==> config.mk <==
export PLATFORM = asap7
export DESIGN_NAME = hamming_enc_fifo
export DESIGN_NICKNAME = d
export VERILOG_FILES = /design/src/rtl/hamming_enc_fifo.sv
export SDC_FILE = /design/constraint.sdc
export NUM_CORES = 1
export LEC_CHECK = 0
export BUFFER_PORTS_ARGS = -buffer_cell BUFx2_ASAP7_75t_R
export CAP_MARGIN = 40
export CORE_ASPECT_RATIO = 1.5
export CORE_MARGIN = 1
export CORE_UTILIZATION = 51
export CORNER = TC
export CTS_BUF_LIST = BUFx8_ASAP7_75t_R BUFx16f_ASAP7_75t_R
export DETAILED_ROUTE_END_ITERATION = 7
export PLACE_DENSITY = 0.76
export SETUP_SLACK_MARGIN = 15.0
export SLEW_MARGIN = 10
export SYNTH_ARGS = -nofsm -noshare
export SYNTH_HDL_FRONTEND = slang
export SYNTH_SLANG_ARGS = --single-unit
==> constraint.sdc <==
# times in ps, capacitances in fF
create_clock -name clk -period 230 [get_ports clk]
set_input_delay 23 -clock clk [delete_from_list [all_inputs] [get_ports clk]]
set_output_delay 23 -clock clk [all_outputs]
set_load 5 [all_outputs]
==> src/rtl/hamming_enc_fifo.sv <==
// Hamming SEC / SEC-DED encoder feeding a DEPTH-entry output FIFO; HAMMING_ENC_ERRINJ_EN adds an iInjMask error-injection port.
// Latency: 1 cycle from accept to oValid when the FIFO is empty. There is no combinational path from iData to oData.
// Backpressure: oReady drops while the FIFO is full. A pop in that cycle frees the slot for the following cycle only.
module hamming_enc_fifo #(
    parameter int DATA_W = 16,
    parameter int SECDED = 1,
    parameter int DEPTH  = 2,
    localparam int PAR_W = (DATA_W <= 1)  ? 2 :
                           (DATA_W <= 4)  ? 3 :
                           (DATA_W <= 11) ? 4 :
                           (DATA_W <= 26) ? 5 : 6,
    localparam int CODE_W = DATA_W + PAR_W + SECDED
) (
    input  logic              clk,
    input  logic              rst,
    input  logic [DATA_W-1:0] iData,
    input  logic              iValid,
    output logic              oReady,
    output logic [CODE_W-1:0] oData,
    output logic              oValid,
    input  logic              iReady
`ifdef HAMMING_ENC_ERRINJ_EN
    ,
    input  logic [CODE_W-1:0] iInjMask
`endif
);

    localparam int HAM_N = DATA_W + PAR_W;
    localparam int PTR_W = $clog2(DEPTH);
    localparam int CNT_W = PTR_W + 1;
    localparam logic [CNT_W-1:0] FULL_CNT = CNT_W'(DEPTH);

    function automatic logic [CODE_W-1:0] encode(input logic [DATA_W-1:0] d);
        logic [CODE_W-1:0] c;
        int di;
        c  = '0;
        di = 0;
        for (int pos = 1; pos <= HAM_N; pos++) begin
            if ((pos & (pos - 1)) != 0) begin
                c[pos-1] = d[di];
                di++;
            end
        end
        // Parity slots are still zero here, so they drop out of their own XOR.
        for (int k = 0; k < PAR_W; k++) begin
            logic p;
            p = 1'b0;
            for (int pos = 1; pos <= HAM_N; pos++) begin
                if (pos[k]) p = p ^ c[pos-1];
            end
            c[(1 << k) - 1] = p;
        end
        if (SECDED != 0) c[CODE_W-1] = ^c[HAM_N-1:0];
        return c;
    endfunction

    logic [CODE_W-1:0] mem [DEPTH];
    logic [PTR_W-1:0]  wrPtr;
    logic [PTR_W-1:0]  rdPtr;
    logic [CNT_W-1:0]  count;
    logic [CODE_W-1:0] storeWord;
    logic              push;
    logic              pop;

`ifdef HAMMING_ENC_ERRINJ_EN
    assign storeWord = encode(iData) ^ iInjMask;
`else
    assign storeWord = encode(iData);
`endif

    assign oReady = (count != FULL_CNT);
    assign oValid = (count != '0);
    assign push   = iValid & oReady;
    assign pop    = oValid & iReady;
    // Masking keeps oData at zero in reset without clearing the storage.
    assign oData  = oValid ? mem[rdPtr] : '0;

    always_ff @(posedge clk) begin
        if (push) mem[wrPtr] <= storeWord;
    end

    always_ff @(posedge clk or negedge rst) begin
        if (!rst) begin
            wrPtr <= '0;
            rdPtr <= '0;
            count <= '0;
        end else begin
            if (push) wrPtr <= wrPtr + 1'b1;
            if (pop)  rdPtr <= rdPtr + 1'b1;
            case ({push, pop})
                2'b10:   count <= count + 1'b1;
                2'b01:   count <= count - 1'b1;
                default: count <= count;
            endcase
        end
    end

endmodule

Yosys cells after proc, flatten, opt, wreduce, memory -nomap -nowiden
Memory sizes are Yosys's and may differ from the RTL's.
Index checks and enable logic that the tools add are counted.
- mux-type cells: 4
- eq/ne operators: 3
- reductions and logical operators: 3
- add/subtract/negate cells: 4
- bitwise operators: 37
- operators with widths (operator ; number):
    $xor 1x1->1 ; 35
    $mux 22 ; 1
    $reduce_xor 21->1 ; 1
    $pmux 2 s2 ; 1
    $reduce_bool 2->1 ; 2
    $add 1x1->1 const B ; 2
    $add 2x1->2 const B ; 1
    $and 1x1->1 ; 2
    $eq 2x1->1 const B ; 1
    $eq 2x2->1 const B ; 1
    $mux 1 ; 2
    $ne 2x2->1 const B ; 1
    $sub 2x1->2 const B ; 1
- memories: 1
- flip-flop bits (word level): 4
- bits of input ports: 20
- memory bits (writable): 44
- word-level logic and storage cells: 55
- memory list (memory ; words ; width ; read ports ; clocked after memory_dff ; wr ports ; RTL line ; text):
    mem ; 2 ; 22 ; 1 ; 0 ; 1 ; 57 ; logic [CODE_W-1:0] mem [DEPTH];

Logic depth before layout (Yosys ltp)
Gate-level depths: netlist (run 1).
- word-level depth: 10
- mapped depth: 6

Least setup slack after synthesis (run 1)
OpenSTA, ideal clock, no wires.
- path type: register to register
- from: reg count[0]
- to: mem mem[0][10] (netlist bit)
- data arrival time: 232.4 ps
- clock period less this slack: 252.2 ps
- setup time: 19.8 ps
- cell stages (with the launch flop): 6
- data required time: 210.2 ps
- path buffers: 2
- setup slack: -22.2 ps
- cells stage by stage: DFFASRHQNx1 > NAND2x2 > AND3x1 > BUFx3 > BUFx3 > AO21x1
- cells in the longest elaborated chain, start to end: 4
- RTL lines (item ; RTL line ; text):
    start: declaration ; 60 ; logic [CNT_W-1:0] count;
    start signal: assignment ; 91 ; 2'b10: count <= count + 1'b1;
    start signal: assignment ; 92 ; 2'b01: count <= count - 1'b1;
    start signal: assignment ; 93 ; default: count <= count;
    $ne 2x2->1 ; 71 ; assign oReady = (count != FULL_CNT);
    named net oReady ; 18 ; output logic oReady,
    $and 1x1->1 ; 73 ; assign push = iValid & oReady;
    $mux 1 ; 79 ; if (push) mem[wrPtr] <= storeWord;
    $mux 1 (not written as such) ; 79 ;
    end: declaration ; 57 ;
The timed path passes the listed nets, and every way through them passes these cells.

Final worst setup path (run 1)
- from: reg count[1]
- to: out oData[1]
- cells in the longest elaborated chain, start to end: 2
- RTL lines (item ; RTL line ; text):
    $reduce_bool 2->1 ; 72 ; assign oValid = (count != '0);
    $mux 22 ; 76 ; assign oData = oValid ? mem[rdPtr] : '0;
    end: declaration ; 19 ; output logic [CODE_W-1:0] oData,
No other way between the ends.

==> results of run 1 <==
==> power by group <==
| group | internal, mW | leakage (nW) | total (mW) | switching (mW) |
|---|---|---|---|---|
| Combinational | 0.579 | 34.0 | 1.08 | 0.501 |
| Sequential | 0.469 | 10.8 | 0.556 | 0.0873 |
| Clock | 0.105 | 1.75 | 0.187 | 0.0819 |
==> worst max-delay path, delay by kind of cell (launching register included) <==
kind / cells / cell delay [ps]
AOI/OAI and AO/OA: 1 / 38
buffers and inverters: 3 / 71
DFF: 1 / 60
and+or+nand+nor: 1 / 16
==> cells in the mapped netlist <==
cell type and instances:
DFFHQNx1 44, AO21x1 42, NAND2x1 28, INVx1 27, OA211x2 23, AND2x2 21, NOR2x1 21, XNOR2x2 18
BUFx2 13, XNOR2x1 10, DFFASRHQNx1 4, OA21x2 4, OR2x2 3, AND3x1 2, BUFx3 2, OAI21x1 2
OR3x1 2, XOR2x1 2, NAND2x2 1, TIEHIx1 1, XOR2x2 1
==> stage by stage <==
stage / setup slack (ps) / TNS (ps) / cell area [sq um] / util [%] / power (mW)
2_1_floorplan: -2.73 / -62.6 / 36.6 / - / 1.22
3_3_place_gp: -3.92 / -8.46 / 42.2 / 62.1 / 1.36
3_5_place_dp: -9.05 / -22.0 / 42.2 / 62.1 / 1.36
4_1_cts: -29.6 / -684 / 48.0 / 70.6 / 1.74
5_1_grt: -37.6 / -1315 / 50.9 / 74.8 / 1.88
6_report: -29.8 / -914 / 50.9 / 74.8 / 1.82
==> cell families (layout without fill, tap and decap cells) <==
kind of cell / count (synthesis) / after routing
AOI/OAI and AO/OA: 71 / 71
other: 1 / 4
and+or+nand+nor: 78 / 81
xor gates and xnor gates: 31 / 31
buffers and inverters: 42 / 118
DFF: 48 / 48
==> layer usage <==
layer	vias to the layer above	global-route usage, %	wire length [um]	part of all wire [%]
M3	133	19.6	420	55
M6	0	0	0	0
M2	1405	16.7	259	34
M4	30	2.42	55	7.2
M1	1014	-	-	-
M7	-	0	0	0
M5	0	2.93	29	3.8
==> final timing paths <==
check | from | end | cells past startpoint
min in group asynchronous | rst | count[1] | 4
min reg2reg | mem[1][10] | mem[1][10] | 2
max | count[1] | oData[1] | 5
min | iData[9] | mem[0][13] | 2
max reg2reg | count[0] | mem[0][16] | 6
max in group asynchronous | rst | count[0] | 4
==> sequential cells by signal, indices dropped and copies added, names as in the netlist <==
signal  flops
mem        44
count       2
rdPtr       1
wrPtr       1
==> what timing repair did <==
action / in CTS / in global routing
setup endpoints to repair: 38 / 68
gates resized for setup: 96 / 42
gates cloned: 8 / 2
setup buffers: 5 / 5
pin swaps: 11 / 23
endpoints found under the hold margin: 6 / 0
hold buffers: 5 / 0
==> cell type report <==
cell class	instances	share of cell area (%)
inverters	27	2.38
multi-input cells	183	43.7
clock buffers	7	2.41
flip-flops and latches	48	28.2
repair buffers	83	18.6
clock inverters	1	0.143
tie cells	4	0.344
well taps	74	4.24
==> impl_summary.md, run 1 <==
Logic synthesis
The synthesized area per cell is between 0.1 and 0.15 sq um. Sequential cells were found to cover around two fifths of the synthesized design area. Yosys attributes the largest share of cell area to DFFHQNx1, AO21x1, XNOR2x2. After Yosys synthesis, XOR and XNOR cells account for between 10% and 20% of the synthesized area.

Summing every instance area after synthesis gives 35.7 sq um. The cell count after synthesis is roughly 270. After synthesis, the netlist uses 21 different library cells.

The adder and majority cell fraction of the synthesized area is 0%. The portion of synthesized cell area occupied by the leading cell type is 35.9%. The count of state elements after synthesis is 48.

The largest family of logic cells by synthesized area is compound AO/OA/AOI/OAI gates. The largest area contributor in the synthesized netlist is DFFHQNx1. The synthesized netlist devotes between 10% and 20% of its cell area to compound gates. Of the total synthesized cell area, the portion taken by AND, OR, NAND and NOR gates is just under 20%. For this run, the number of Yosys warnings is 1.

Floorplan
The effective utilization at floorplan is between 50 and 60%. The die is about 12 um tall. The number of primary I/O pins is 44. The core region is 68.0 sq um. The standard-cell row count is 37. The area of the die is between 100 and 150 sq um. The die outline width is around 8.8 um.

Clocking
Clock-pin slew was measured on the worst setup and hold paths at 18 ps. The CTS tree is built. For the worst-skew pair, the clock arrives at the later sink with an insertion delay of around 48 ps.

The maximum buffer depth of the clock tree is 2. The buffer type at the clock tree root is BUFx8. The clock buffer count from CTS is 5.

The clock drives 48 sinks. In this run the number of H-tree levels came out at 2.

Final layout
In the layout the commonest cells are DFFHQNx1, AO21x1, BUFx6f. Compared with the post-synthesis result, the final layout area differs by 42.4%. The multi-input gate area in the final layout is between 20 and 25 sq um. The count of antenna diodes in the layout is 0. The fraction of layout cells with a size suffix above 1 is between 50% and 60%.

The register cell area after layout is 14.3 sq um. The count of cells in the finished layout, fillers not included, comes to around 430. The filler cells instantiated in the layout total around 290. The net count of the finished layout is between 300 and 400. The library cell used most frequently in the layout, excluding fill and tap cells, is DFFHQNx1.

Setup path
The worst-path maximum fanout is 6. For the worst setup path, the data required time is between 200 and 250 ps. The worst setup path is launched from a flop.

Data on the critical path arrives at its endpoint at between 200 and 250 ps. The critical path is of the reg2out type. On the worst path, the slowest cell contributes a delay of between 60 and 70 ps. The endpoint type of the worst setup path is a primary output.

Walking the worst path, the cells encountered are BUFx3 -> NAND2x2 -> BUFx6f -> OA211x2 -> BUFx6f. By instance count, the cell type seen most on the critical path is BUFx6f. Setup slack on the worst reg-to-reg path comes out at -14 ps. The cell with the biggest individual delay on the critical path is DFFASRHQNx1.

Route
In the routed design, unresolved DRC markers number 0. The routed via count divided by cell count is 6.05. The iteration-0 DRC count of the detailed router is between 50 and 60. The detailed-route wire length per cell is 1.79 um. The count of nets left with antenna violations once routing finished came out at 0. The overall routed net length is roughly 760 um.

The detailed router placed approximately 2600 vias in this run. The first-pass iteration count of the detailed router is 5.

Placed design
The half-perimeter wire length after detailed placement is roughly 450 um. The weighted congestion reported at the end of routability-driven placement is 0.504. The total instance count after detailed placement is slightly below 400. Port buffering added 43 buffers.

Global route
The number of global-route vias before repair was 2468. The overall fraction of global-route tracks in use is under 10%. The sum of overflow across all layers after global routing is 0.

The first global-routing pass estimated 1160 um of wire. The largest net degree at the start of global routing is 27.

Worst hold path
The path class of the lowest-slack min-delay path is in2reg.

Timing
Of the available clock period, the critical path in the final layout requires 113%. The final hold slack is approximately 0.65 ps. The count of pins over their slew limit is 0.

In this run the tightest slew margin relative to its limit is 78.6%. Setup repair after global routing could not meet its margin everywhere. The worst clock skew is ~2.4 ps. For the pin with the worst max-slew slack, the measured transition is between 60 and 70 ps. The final count of hold timing violations is 0.

Once routing completed, OpenROAD measured the worst setup slack at -29.8 ps. Derived from the worst setup path, the maximum achievable clock frequency is between 3000 and 4000 MHz. The final-report setup violation count is slightly above 60. Subtracting the final worst setup slack from the clock period gives about 260 ps.

Pwr
Across the VDD grid, the largest voltage drop is 8.01 mV. The static leakage power is 46.6 nW. The power per cell area is approximately 36000 mW/mm^2.

Run status
The final reports fail on setup timing. The flow ran to the end, but the final reports show violations.

Flow run
Across the run, the number of max-cap violations was 0.
Power figures use the tool's default switching activity.
==> inputs of run 2 (changes only) <==
--- a/config.mk
+++ b/config.mk
@@ -13,7 +13,7 @@
 export CORNER = TC
 export CTS_BUF_LIST = BUFx8_ASAP7_75t_R BUFx16f_ASAP7_75t_R
 export DETAILED_ROUTE_END_ITERATION = 7
-export PLACE_DENSITY = 0.76
+export PLACE_DENSITY = 0.77
 export SETUP_SLACK_MARGIN = 15.0
 export SLEW_MARGIN = 10
 export SYNTH_ARGS = -nofsm -noshare
==> constraint.sdc (replaced) <==
# times in ps, capacitances in fF
create_clock -name clk -period 230 [get_ports clk]
set_input_delay 11.5 -clock clk [delete_from_list [all_inputs] [get_ports clk]]
set_output_delay 11.5 -clock clk [all_outputs]
set_load 5 [all_outputs]
==> run 2 against run 1 <==
- the flow still finishes with violations (setup timing)
- cell count increased by 2.1%
- wire length grew 1.0%
- sequential share of layout area down 0.35 points
==> impl_summary.md, run 2 (synthesis results as in run 1) <==
Setup path
The most numerous cell type found on the critical path is BUFx6f. STA classifies the critical path endpoint as a primary output. The cell family contributing the most delay on the critical path is buffers and inverters.

By startpoint and endpoint, the worst setup path is classified as reg2out. The startpoint identified for the worst register-to-register timing path is count[0]. The number of buffers and inverters on the critical path is 3. The worst flop-to-flop path endpoint is mem[0][13]. The startpoint class of the critical path is a flop. Traced cell by cell, the critical path runs through BUFx6f -> NAND2x2 -> BUFx6f -> OA211x2 -> BUFx6f. The largest single stage delay on the critical path is approximately 66 ps. The worst-path maximum fanout is 6. STA puts the critical path data arrival time at about 240 ps. The cell with the biggest individual delay on the critical path is DFFASRHQNx1. The number of cells on the worst reg-to-reg path is 6. The worst setup slack for register-to-register paths is around 1.3 ps. The data required time of the critical path is 219 ps.

Worst hold path
The hold path depth is 3. The capture endpoint of the worst hold path is mem[0][11]. The start point of the worst min-delay path is iData[7]. The path class of the lowest-slack min-delay path is in2reg.

Clocking
The buffer type at the clock tree root is BUFx8. Buffers inserted during clock tree synthesis total 5. The CTS sink count is between 40 and 50. Clock-pin slew was measured on the worst setup and hold paths at about 18 ps. The maximum level of the CTS H-tree is 2. TritonCTS built the clock tree.

The clock passes through at most 2 buffers. At the later pin of the worst-skew pair, clock insertion delay measures around 49 ps.

Route
The routed via count divided by cell count is between 6 and 7. The iteration-0 DRC count of the detailed router is 18. Dividing the detail-routed wire length by the instance count gives ~1.8 um. For this run, design rule violations remaining after detail routing come to 0. The via count of the routed design is ~2600.

The remaining number of nets flagged by the antenna check after routing is 0. After detailed routing, the total wire length is ~770 um. The first-pass iteration count of the detailed router is 3.

Pwr
Power spread over the standard cell area amounts to about 35000 mW/mm^2. For this design the static power due to leakage is roughly 47 nW. The maximum VDD drop is about 8 mV. Total power for the finished layout comes to 1.80 mW.

Final layout
Cells with a size suffix above 1 make up approximately 55% of the layout. After the last flow step, the layout net total stands at around 380. More flip-flops sit in one register than any other, and that register is mem.

The largest registers in the layout are mem x44, count x2. The repair_antennas step left the layout with diodes totalling 0. The top cell types in the final layout, fill and taps aside, are DFFHQNx1, AO21x1, BUFx2. The flip-flop count of the largest register, all copies and words added is between 40 and 50.

The library cell used most frequently in the layout, excluding fill and tap cells, is DFFHQNx1. The finished cells cover 51.5 sq um. The finished layout holds between 400 and 500 standard cells, fillers aside. The growth of design area from synthesis to finish is 44.2%.

Flow run
The max-capacitance violation count is 0.

Global route
The global routing usage on M4 is under 10%. The M2 global-route usage is ~17%. The number of global-route vias before repair is 2563. The global-route track usage on M3 is 18.8%. The first global-routing pass estimated about 1200 um of wire. The sum of overflow across all layers after global routing is 0. The busiest layer in global routing is M3. The overall fraction of global-route tracks in use is between 8 and 9%. Entering global routing, the biggest net connects between 40 and 50 pins.

Run status
The flow ran to the end, but the final reports show violations. The final reports fail on setup timing.

Placed design
Prior to clock tree synthesis, the placed netlist has a worst setup slack of 3.01 ps. At the end of routability-driven placement, the weighted congestion stood at roughly 0.52. The half-perimeter wire length after detailed placement is approximately 430 um. The total instance count after detailed placement is just under 400.

The count of buffers added on input and output ports is 43. The area after detailed placement is around 42 sq um.

Floorplan
The die extent in y is 12.3 um. After floorplanning, the core was divided into 37 placement rows. For this design the top-level I/O count stands at between 40 and 50. The core footprint is between 60 and 70 sq um. The die outline width is 8.83 um. The area of the die is about 110 sq um.

The effective utilization at floorplan is between 50% and 60%.

Timing
Setup violations remaining at the end of the flow were counted as 23. The final count of hold timing violations was 0. The smallest clock period supported by the final layout is computed as 248 ps.

Setup repair after global routing could not meet its margin everywhere. After routing, the total negative slack on setup checks comes to -362 ps. The count of pins over their slew limit came to 0. For the pin with the worst max-slew slack, the measured transition is approximately 72 ps.

For this run, the top clock speed supported by timing is slightly above 4000 MHz. On the final layout, the worst clock skew is just under 2 ps. Measured against its own limit, the worst slew margin works out to between 70% and 80%. The final critical-path setup slack is -18.0 ps. The post-route fraction of the period consumed by the critical path is 108%.
## run 2: where the power goes
group          internal, mW  switching (mW)
Clock                0.0780          0.0819
Sequential            0.469          0.0867
Combinational         0.583           0.501
Total                  1.13           0.670
## run 2: worst reg2reg max path, stage by stage (launching register included)
cell and delay, ps:
DFFASRHQNx1 66, BUFx3 27, NAND2x2 19, AND3x4 44, BUFx12f 30, NOR2x2 16
AO21x1 24
## run 2: worst max-delay path by stage
stage,start,to,cells after the start
2_1_floorplan,count[1],mem[1][21],6
3_3_place_gp,iData[13],mem[0][21],7
3_5_place_dp,iData[13],mem[0][21],7
4_1_cts,count[1],oData[5],5
5_1_grt,count[1],oData[5],5
6_report,count[0],oData[7],5
## run 2: routing by layer
metal | routed length [um] | share of wire (%) | vias to the layer above
M7 | 0 | 0 | -
M6 | 0 | 0 | 0
M5 | 23 | 3.0 | 0
M4 | 58 | 7.5 | 27
M3 | 429 | 56 | 135
M2 | 260 | 34 | 1442
M1 | - | - | 1034
## run 2: layout make-up
| class | count | area [sq um] |
|---|---|---|
| multi-input cells | 183 | 22.3 |
| well taps | 74 | 2.16 |
| flip-flops and latches | 48 | 14.3 |
| clock inverters | 3 | 0.175 |
| clock buffers | 5 | 0.875 |
| fillers | 299 | 16.5 |
| inverters | 27 | 1.22 |
| repair buffers | 92 | 10.2 |
| tie cells | 4 | 0.175 |
## run 2: what timing repair did
item / in CTS / in global routing
gates resized for setup: 100 / 43
endpoints found under the setup margin: 26 / 64
endpoints found under the hold margin: 18 / 0
hold buffers: 18 / 0
gates cloned: 6 / 5
setup buffers: 3 / 7
pin swaps: 4 / 26
## run 2: per-stage QoR
stage | hold WS (ps) | utilization (%)
finish | 5.43 | 75.8
global route | 3.96 | 75.8
floorplan | -9.66 | -
CTS | 4.34 | 70.9
detailed placement | 6.80 | 61.4
global placement | 6.70 | 61.4
==> inputs of run 3 (changes only) <==
--- a/config.mk
+++ b/config.mk
@@ -5,15 +5,16 @@
 export SDC_FILE = /design/constraint.sdc
 export NUM_CORES = 1
 export LEC_CHECK = 0
+export ABC_AREA = 1
 export BUFFER_PORTS_ARGS = -buffer_cell BUFx2_ASAP7_75t_R
 export CAP_MARGIN = 40
 export CORE_ASPECT_RATIO = 1.5
 export CORE_MARGIN = 1
-export CORE_UTILIZATION = 51
+export CORE_UTILIZATION = 53
 export CORNER = TC
 export CTS_BUF_LIST = BUFx8_ASAP7_75t_R BUFx16f_ASAP7_75t_R
 export DETAILED_ROUTE_END_ITERATION = 7
-export PLACE_DENSITY = 0.77
+export PLACE_DENSITY = 0.79
 export SETUP_SLACK_MARGIN = 15.0
 export SLEW_MARGIN = 10
 export SYNTH_ARGS = -nofsm -noshare
==> run 3 against run 2 <==
- the run still ends with setup timing unresolved
- combinational power rose by 14%
- clock power rose by 46%
- hold slack worse by 1.5 ps
- synthesized area up 19%
- register-to-register slack worse by 17 ps
- non-clock buffer count rose by 12
- total power is 14% higher
- setup slack worse by 7.6 ps
- wire length increased by 6.0%
- clock skew rose by 0.10 ps
- design area is 12% higher
- largest cell class unchanged
==> impl_summary.md, run 3 <==
Global route
The overall fraction of global-route tracks in use is under 10%. The global-route wire length before repair is around 1300 um. The number of global-route vias before repair is between 2000 and 3000. Entering global routing, the biggest net connects 24 pins. The sum of overflow across all layers after global routing is 0.

Route
The final layout contains routed wiring with a total length of between 800 and 900 um. The first-pass iteration count of the detailed router is 4. In the routed layout, each cell is associated on average with a via count of 5.89. The DRC violation count after routing is 0. Once detail routing completed, the nets flagged for antenna violations numbered 0.

The iteration-0 DRC count of the detailed router is 47. The via count of the routed design is around 3000. Dividing the detail-routed wire length by the instance count gives 1.61 um.

Pwr
Power spread over the standard cell area amounts to around 36000 mW/mm^2. The maximum VDD drop is approximately 12 mV. The static leakage power is approximately 48 nW.

Final layout
The count of antenna diodes in the layout is 0. Ranked by flip-flop count, first place goes to mem. The post-route core utilization is between 70% and 80%. In the final design database the tool counted around 450 nets. The final instance area is 57.5 sq um. The largest registers in the layout are mem x44, count x2. The fraction of layout cells with a size suffix above 1 is approximately 45%. In the layout the commonest cells are AO21x1, BUFx3, DFFHQNx1.

The commonest non-fill, non-tap cell in the layout is AO21x1. The growth of design area from synthesis to finish is 35.0%. The register with the most flip-flops in the layout has 44 of them.

Logic synthesis
The post-synthesis instance area is between 40 and 50 sq um. The synthesized design contains between 40 and 50 register bits. For this run, the number of Yosys warnings is 1. The share of flip-flops with an asynchronous set or reset is 8.33%. By area the synthesized netlist is led by DFFHQNx1, AO21x1, NOR2x1. Synthesis handed over a netlist of 336 instances. Sorting the synthesized cells by how often they occur yields AO21x1, NOR2x1, DFFHQNx1, INVx1, AOI21x1. The most used flip-flop cell after synthesis is DFFHQNx1. The share of synthesized area occupied by flip-flops and latches is 33.7%. The synthesized area per cell is 0.127 sq um. The number of different library cells used by synthesis comes to 25. The largest area contributor in the synthesized netlist is DFFHQNx1. The portion of synthesized cell area occupied by the leading cell type is 30.1%.

Timing
The worst relative slew slack is approximately four fifths. Based on the critical path, the design can be clocked at up to about 4000 MHz. After layout, the minimum clock period comes to 256 ps.

The final count of hold timing violations is 0. For the final routed database, the setup TNS stands at -681 ps. Between clock sinks in the finished design, the worst skew comes to roughly 2.1 ps. Setup repair after global routing could not meet its margin everywhere. Across all hold checks on the routed design, the worst slack comes to between 3 and 4 ps. The actual transition at the worst max-transition pin is about 63 ps. The final-report setup violation count is 61. The count of pins over their slew limit is 0. The post-route fraction of the period consumed by the critical path is 111%. In the post-route analysis, the smallest setup slack over all paths is -25.6 ps.

Setup path
At the worst endpoint, the arrival time is between 200 and 250 ps. The worst setup path is of the reg2out kind. At the worst endpoint, the required time is approximately 220 ps. Of all nets on the critical path, the largest fanout is 11. The worst setup path is captured at a primary output.

The startpoint class of the critical path is a flop.

Floorplan
The number of primary I/O pins is 44. The standard-cell row count is 40. The floorplan step defined a die boundary enclosing ~120 sq um. The floorplan step defined a core boundary enclosing a little under 80 sq um.

Measured along the x axis, the die boundary spans 9.32 um. The effective utilization at floorplan is between 50% and 60%. The die extent in y is about 13 um.

Clocking
For the worst-skew pair, the clock arrives at the later sink with an insertion delay of 49 ps. TritonCTS built the clock tree. The clock net in this run drives a total of between 40 and 50 sinks. The maximum buffer depth of the clock tree is 2. The H-tree was split into 2 levels.

Clock tree synthesis inserted a total of 5 buffers. The buffer type at the clock tree root is BUFx8. The register clock-pin slew on the reported worst setup and hold paths is 18 ps.

Placed design
The weighted congestion reported at the end of routability-driven placement is 0.509. The post-placement worst setup slack is -22.0 ps. Once placement finished, the instance area stood at a little over 50 sq um. The half-perimeter wire length after detailed placement is 586 um.

In this run the tool buffered the top-level ports with 43 buffer cells.

Run status
The flow ran to the end, but the final reports show violations. The final reports fail on setup timing.

Flow run
The tool flagged a number of max-cap violations equal to 0.

Worst hold path
The path class of the lowest-slack min-delay path is in2reg.
-- run 3: cell count changes after synthesis, sizes merged, moves of 8 or more --
cell	delta
NOR2	+40
AOI21	+25
XOR2	+25
OA211	-22
XNOR2	-21
AO21	+19
AND2	-16
NAND2	-11
OAI21	+9
BUF	+8
-- run 3: power by group --
group / switching, mW / internal [mW] / total [mW]
registers: 0.112 / 0.478 / 0.590
logic: 0.621 / 0.605 / 1.23
clock network: 0.0859 / 0.148 / 0.233
-- run 3: cell families (layout without fill, tap and decap cells) --
family	Yosys count	count (layout)	synth area share, %
compound gates	106	106	24.6
xor+xnor	35	35	13.3
buf+inv	53	142	7.93
flops	48	48	33.7
other cells	1	4	0.103
simple gates	93	94	20.4
-- run 3: metrics by stage --
stage / cells / total power, mW
finish: 509 / 2.05
global route: 509 / 2.11
CTS: 504 / 1.96
detailed placement: 484 / 1.62
global placement: 484 / 1.61
floorplan: 339 / 1.43
-- run 3: layout make-up --
| cell class | count | area [sq um] |
|---|---|---|
| multi-input cells | 235 | 26.9 |
| repair buffers | 104 | 10.6 |
| inverters | 30 | 1.50 |
| clock buffers | 8 | 1.69 |
| well taps | 80 | 2.33 |
| flip-flops and latches | 48 | 14.3 |
| fillers | 382 | 21.2 |
| tie cells | 4 | 0.175 |
-- run 3: critical path: stages, from the launching register on --
cell and delay [ps]:
DFFASRHQNx1 65, AND2x4 33, BUFx12f 23, AO21x1 26
AOI21x1 16, BUFx3 27
-- run 3: what timing repair did --
action                                 in CTS  in global routing
setup endpoints to repair                  49                 66
pin swaps                                   5                  7
setup buffers                               2                  4
hold buffers                                7                  0
endpoints found under the hold margin      10                  0
resized for setup                          50                 28
gates cloned                                3                  2
-- run 3: path summary, 6_finish.rpt --
check / start / endpoint / slack (ps) / cells after the start
min in group asynchronous: rst / count[1] / 15 / 5
max in group asynchronous: rst / rdPtr / 200 / 5
hold reg to reg: mem[0][0] / mem[0][0] / 66 / 2
setup / recovery: count[0] / oData[9] / -26 / 5
setup reg to reg: count[1] / mem[1][11] / -15 / 9
hold / removal: iData[0] / mem[1][2] / 4 / 3
-- run 3: metal layers --
metal,GRT usage (%),routed length [um]
M6,0,0
M5,3.33,31
M2,16.2,255
M3,19.9,475
M4,1.72,55
M7,0,0
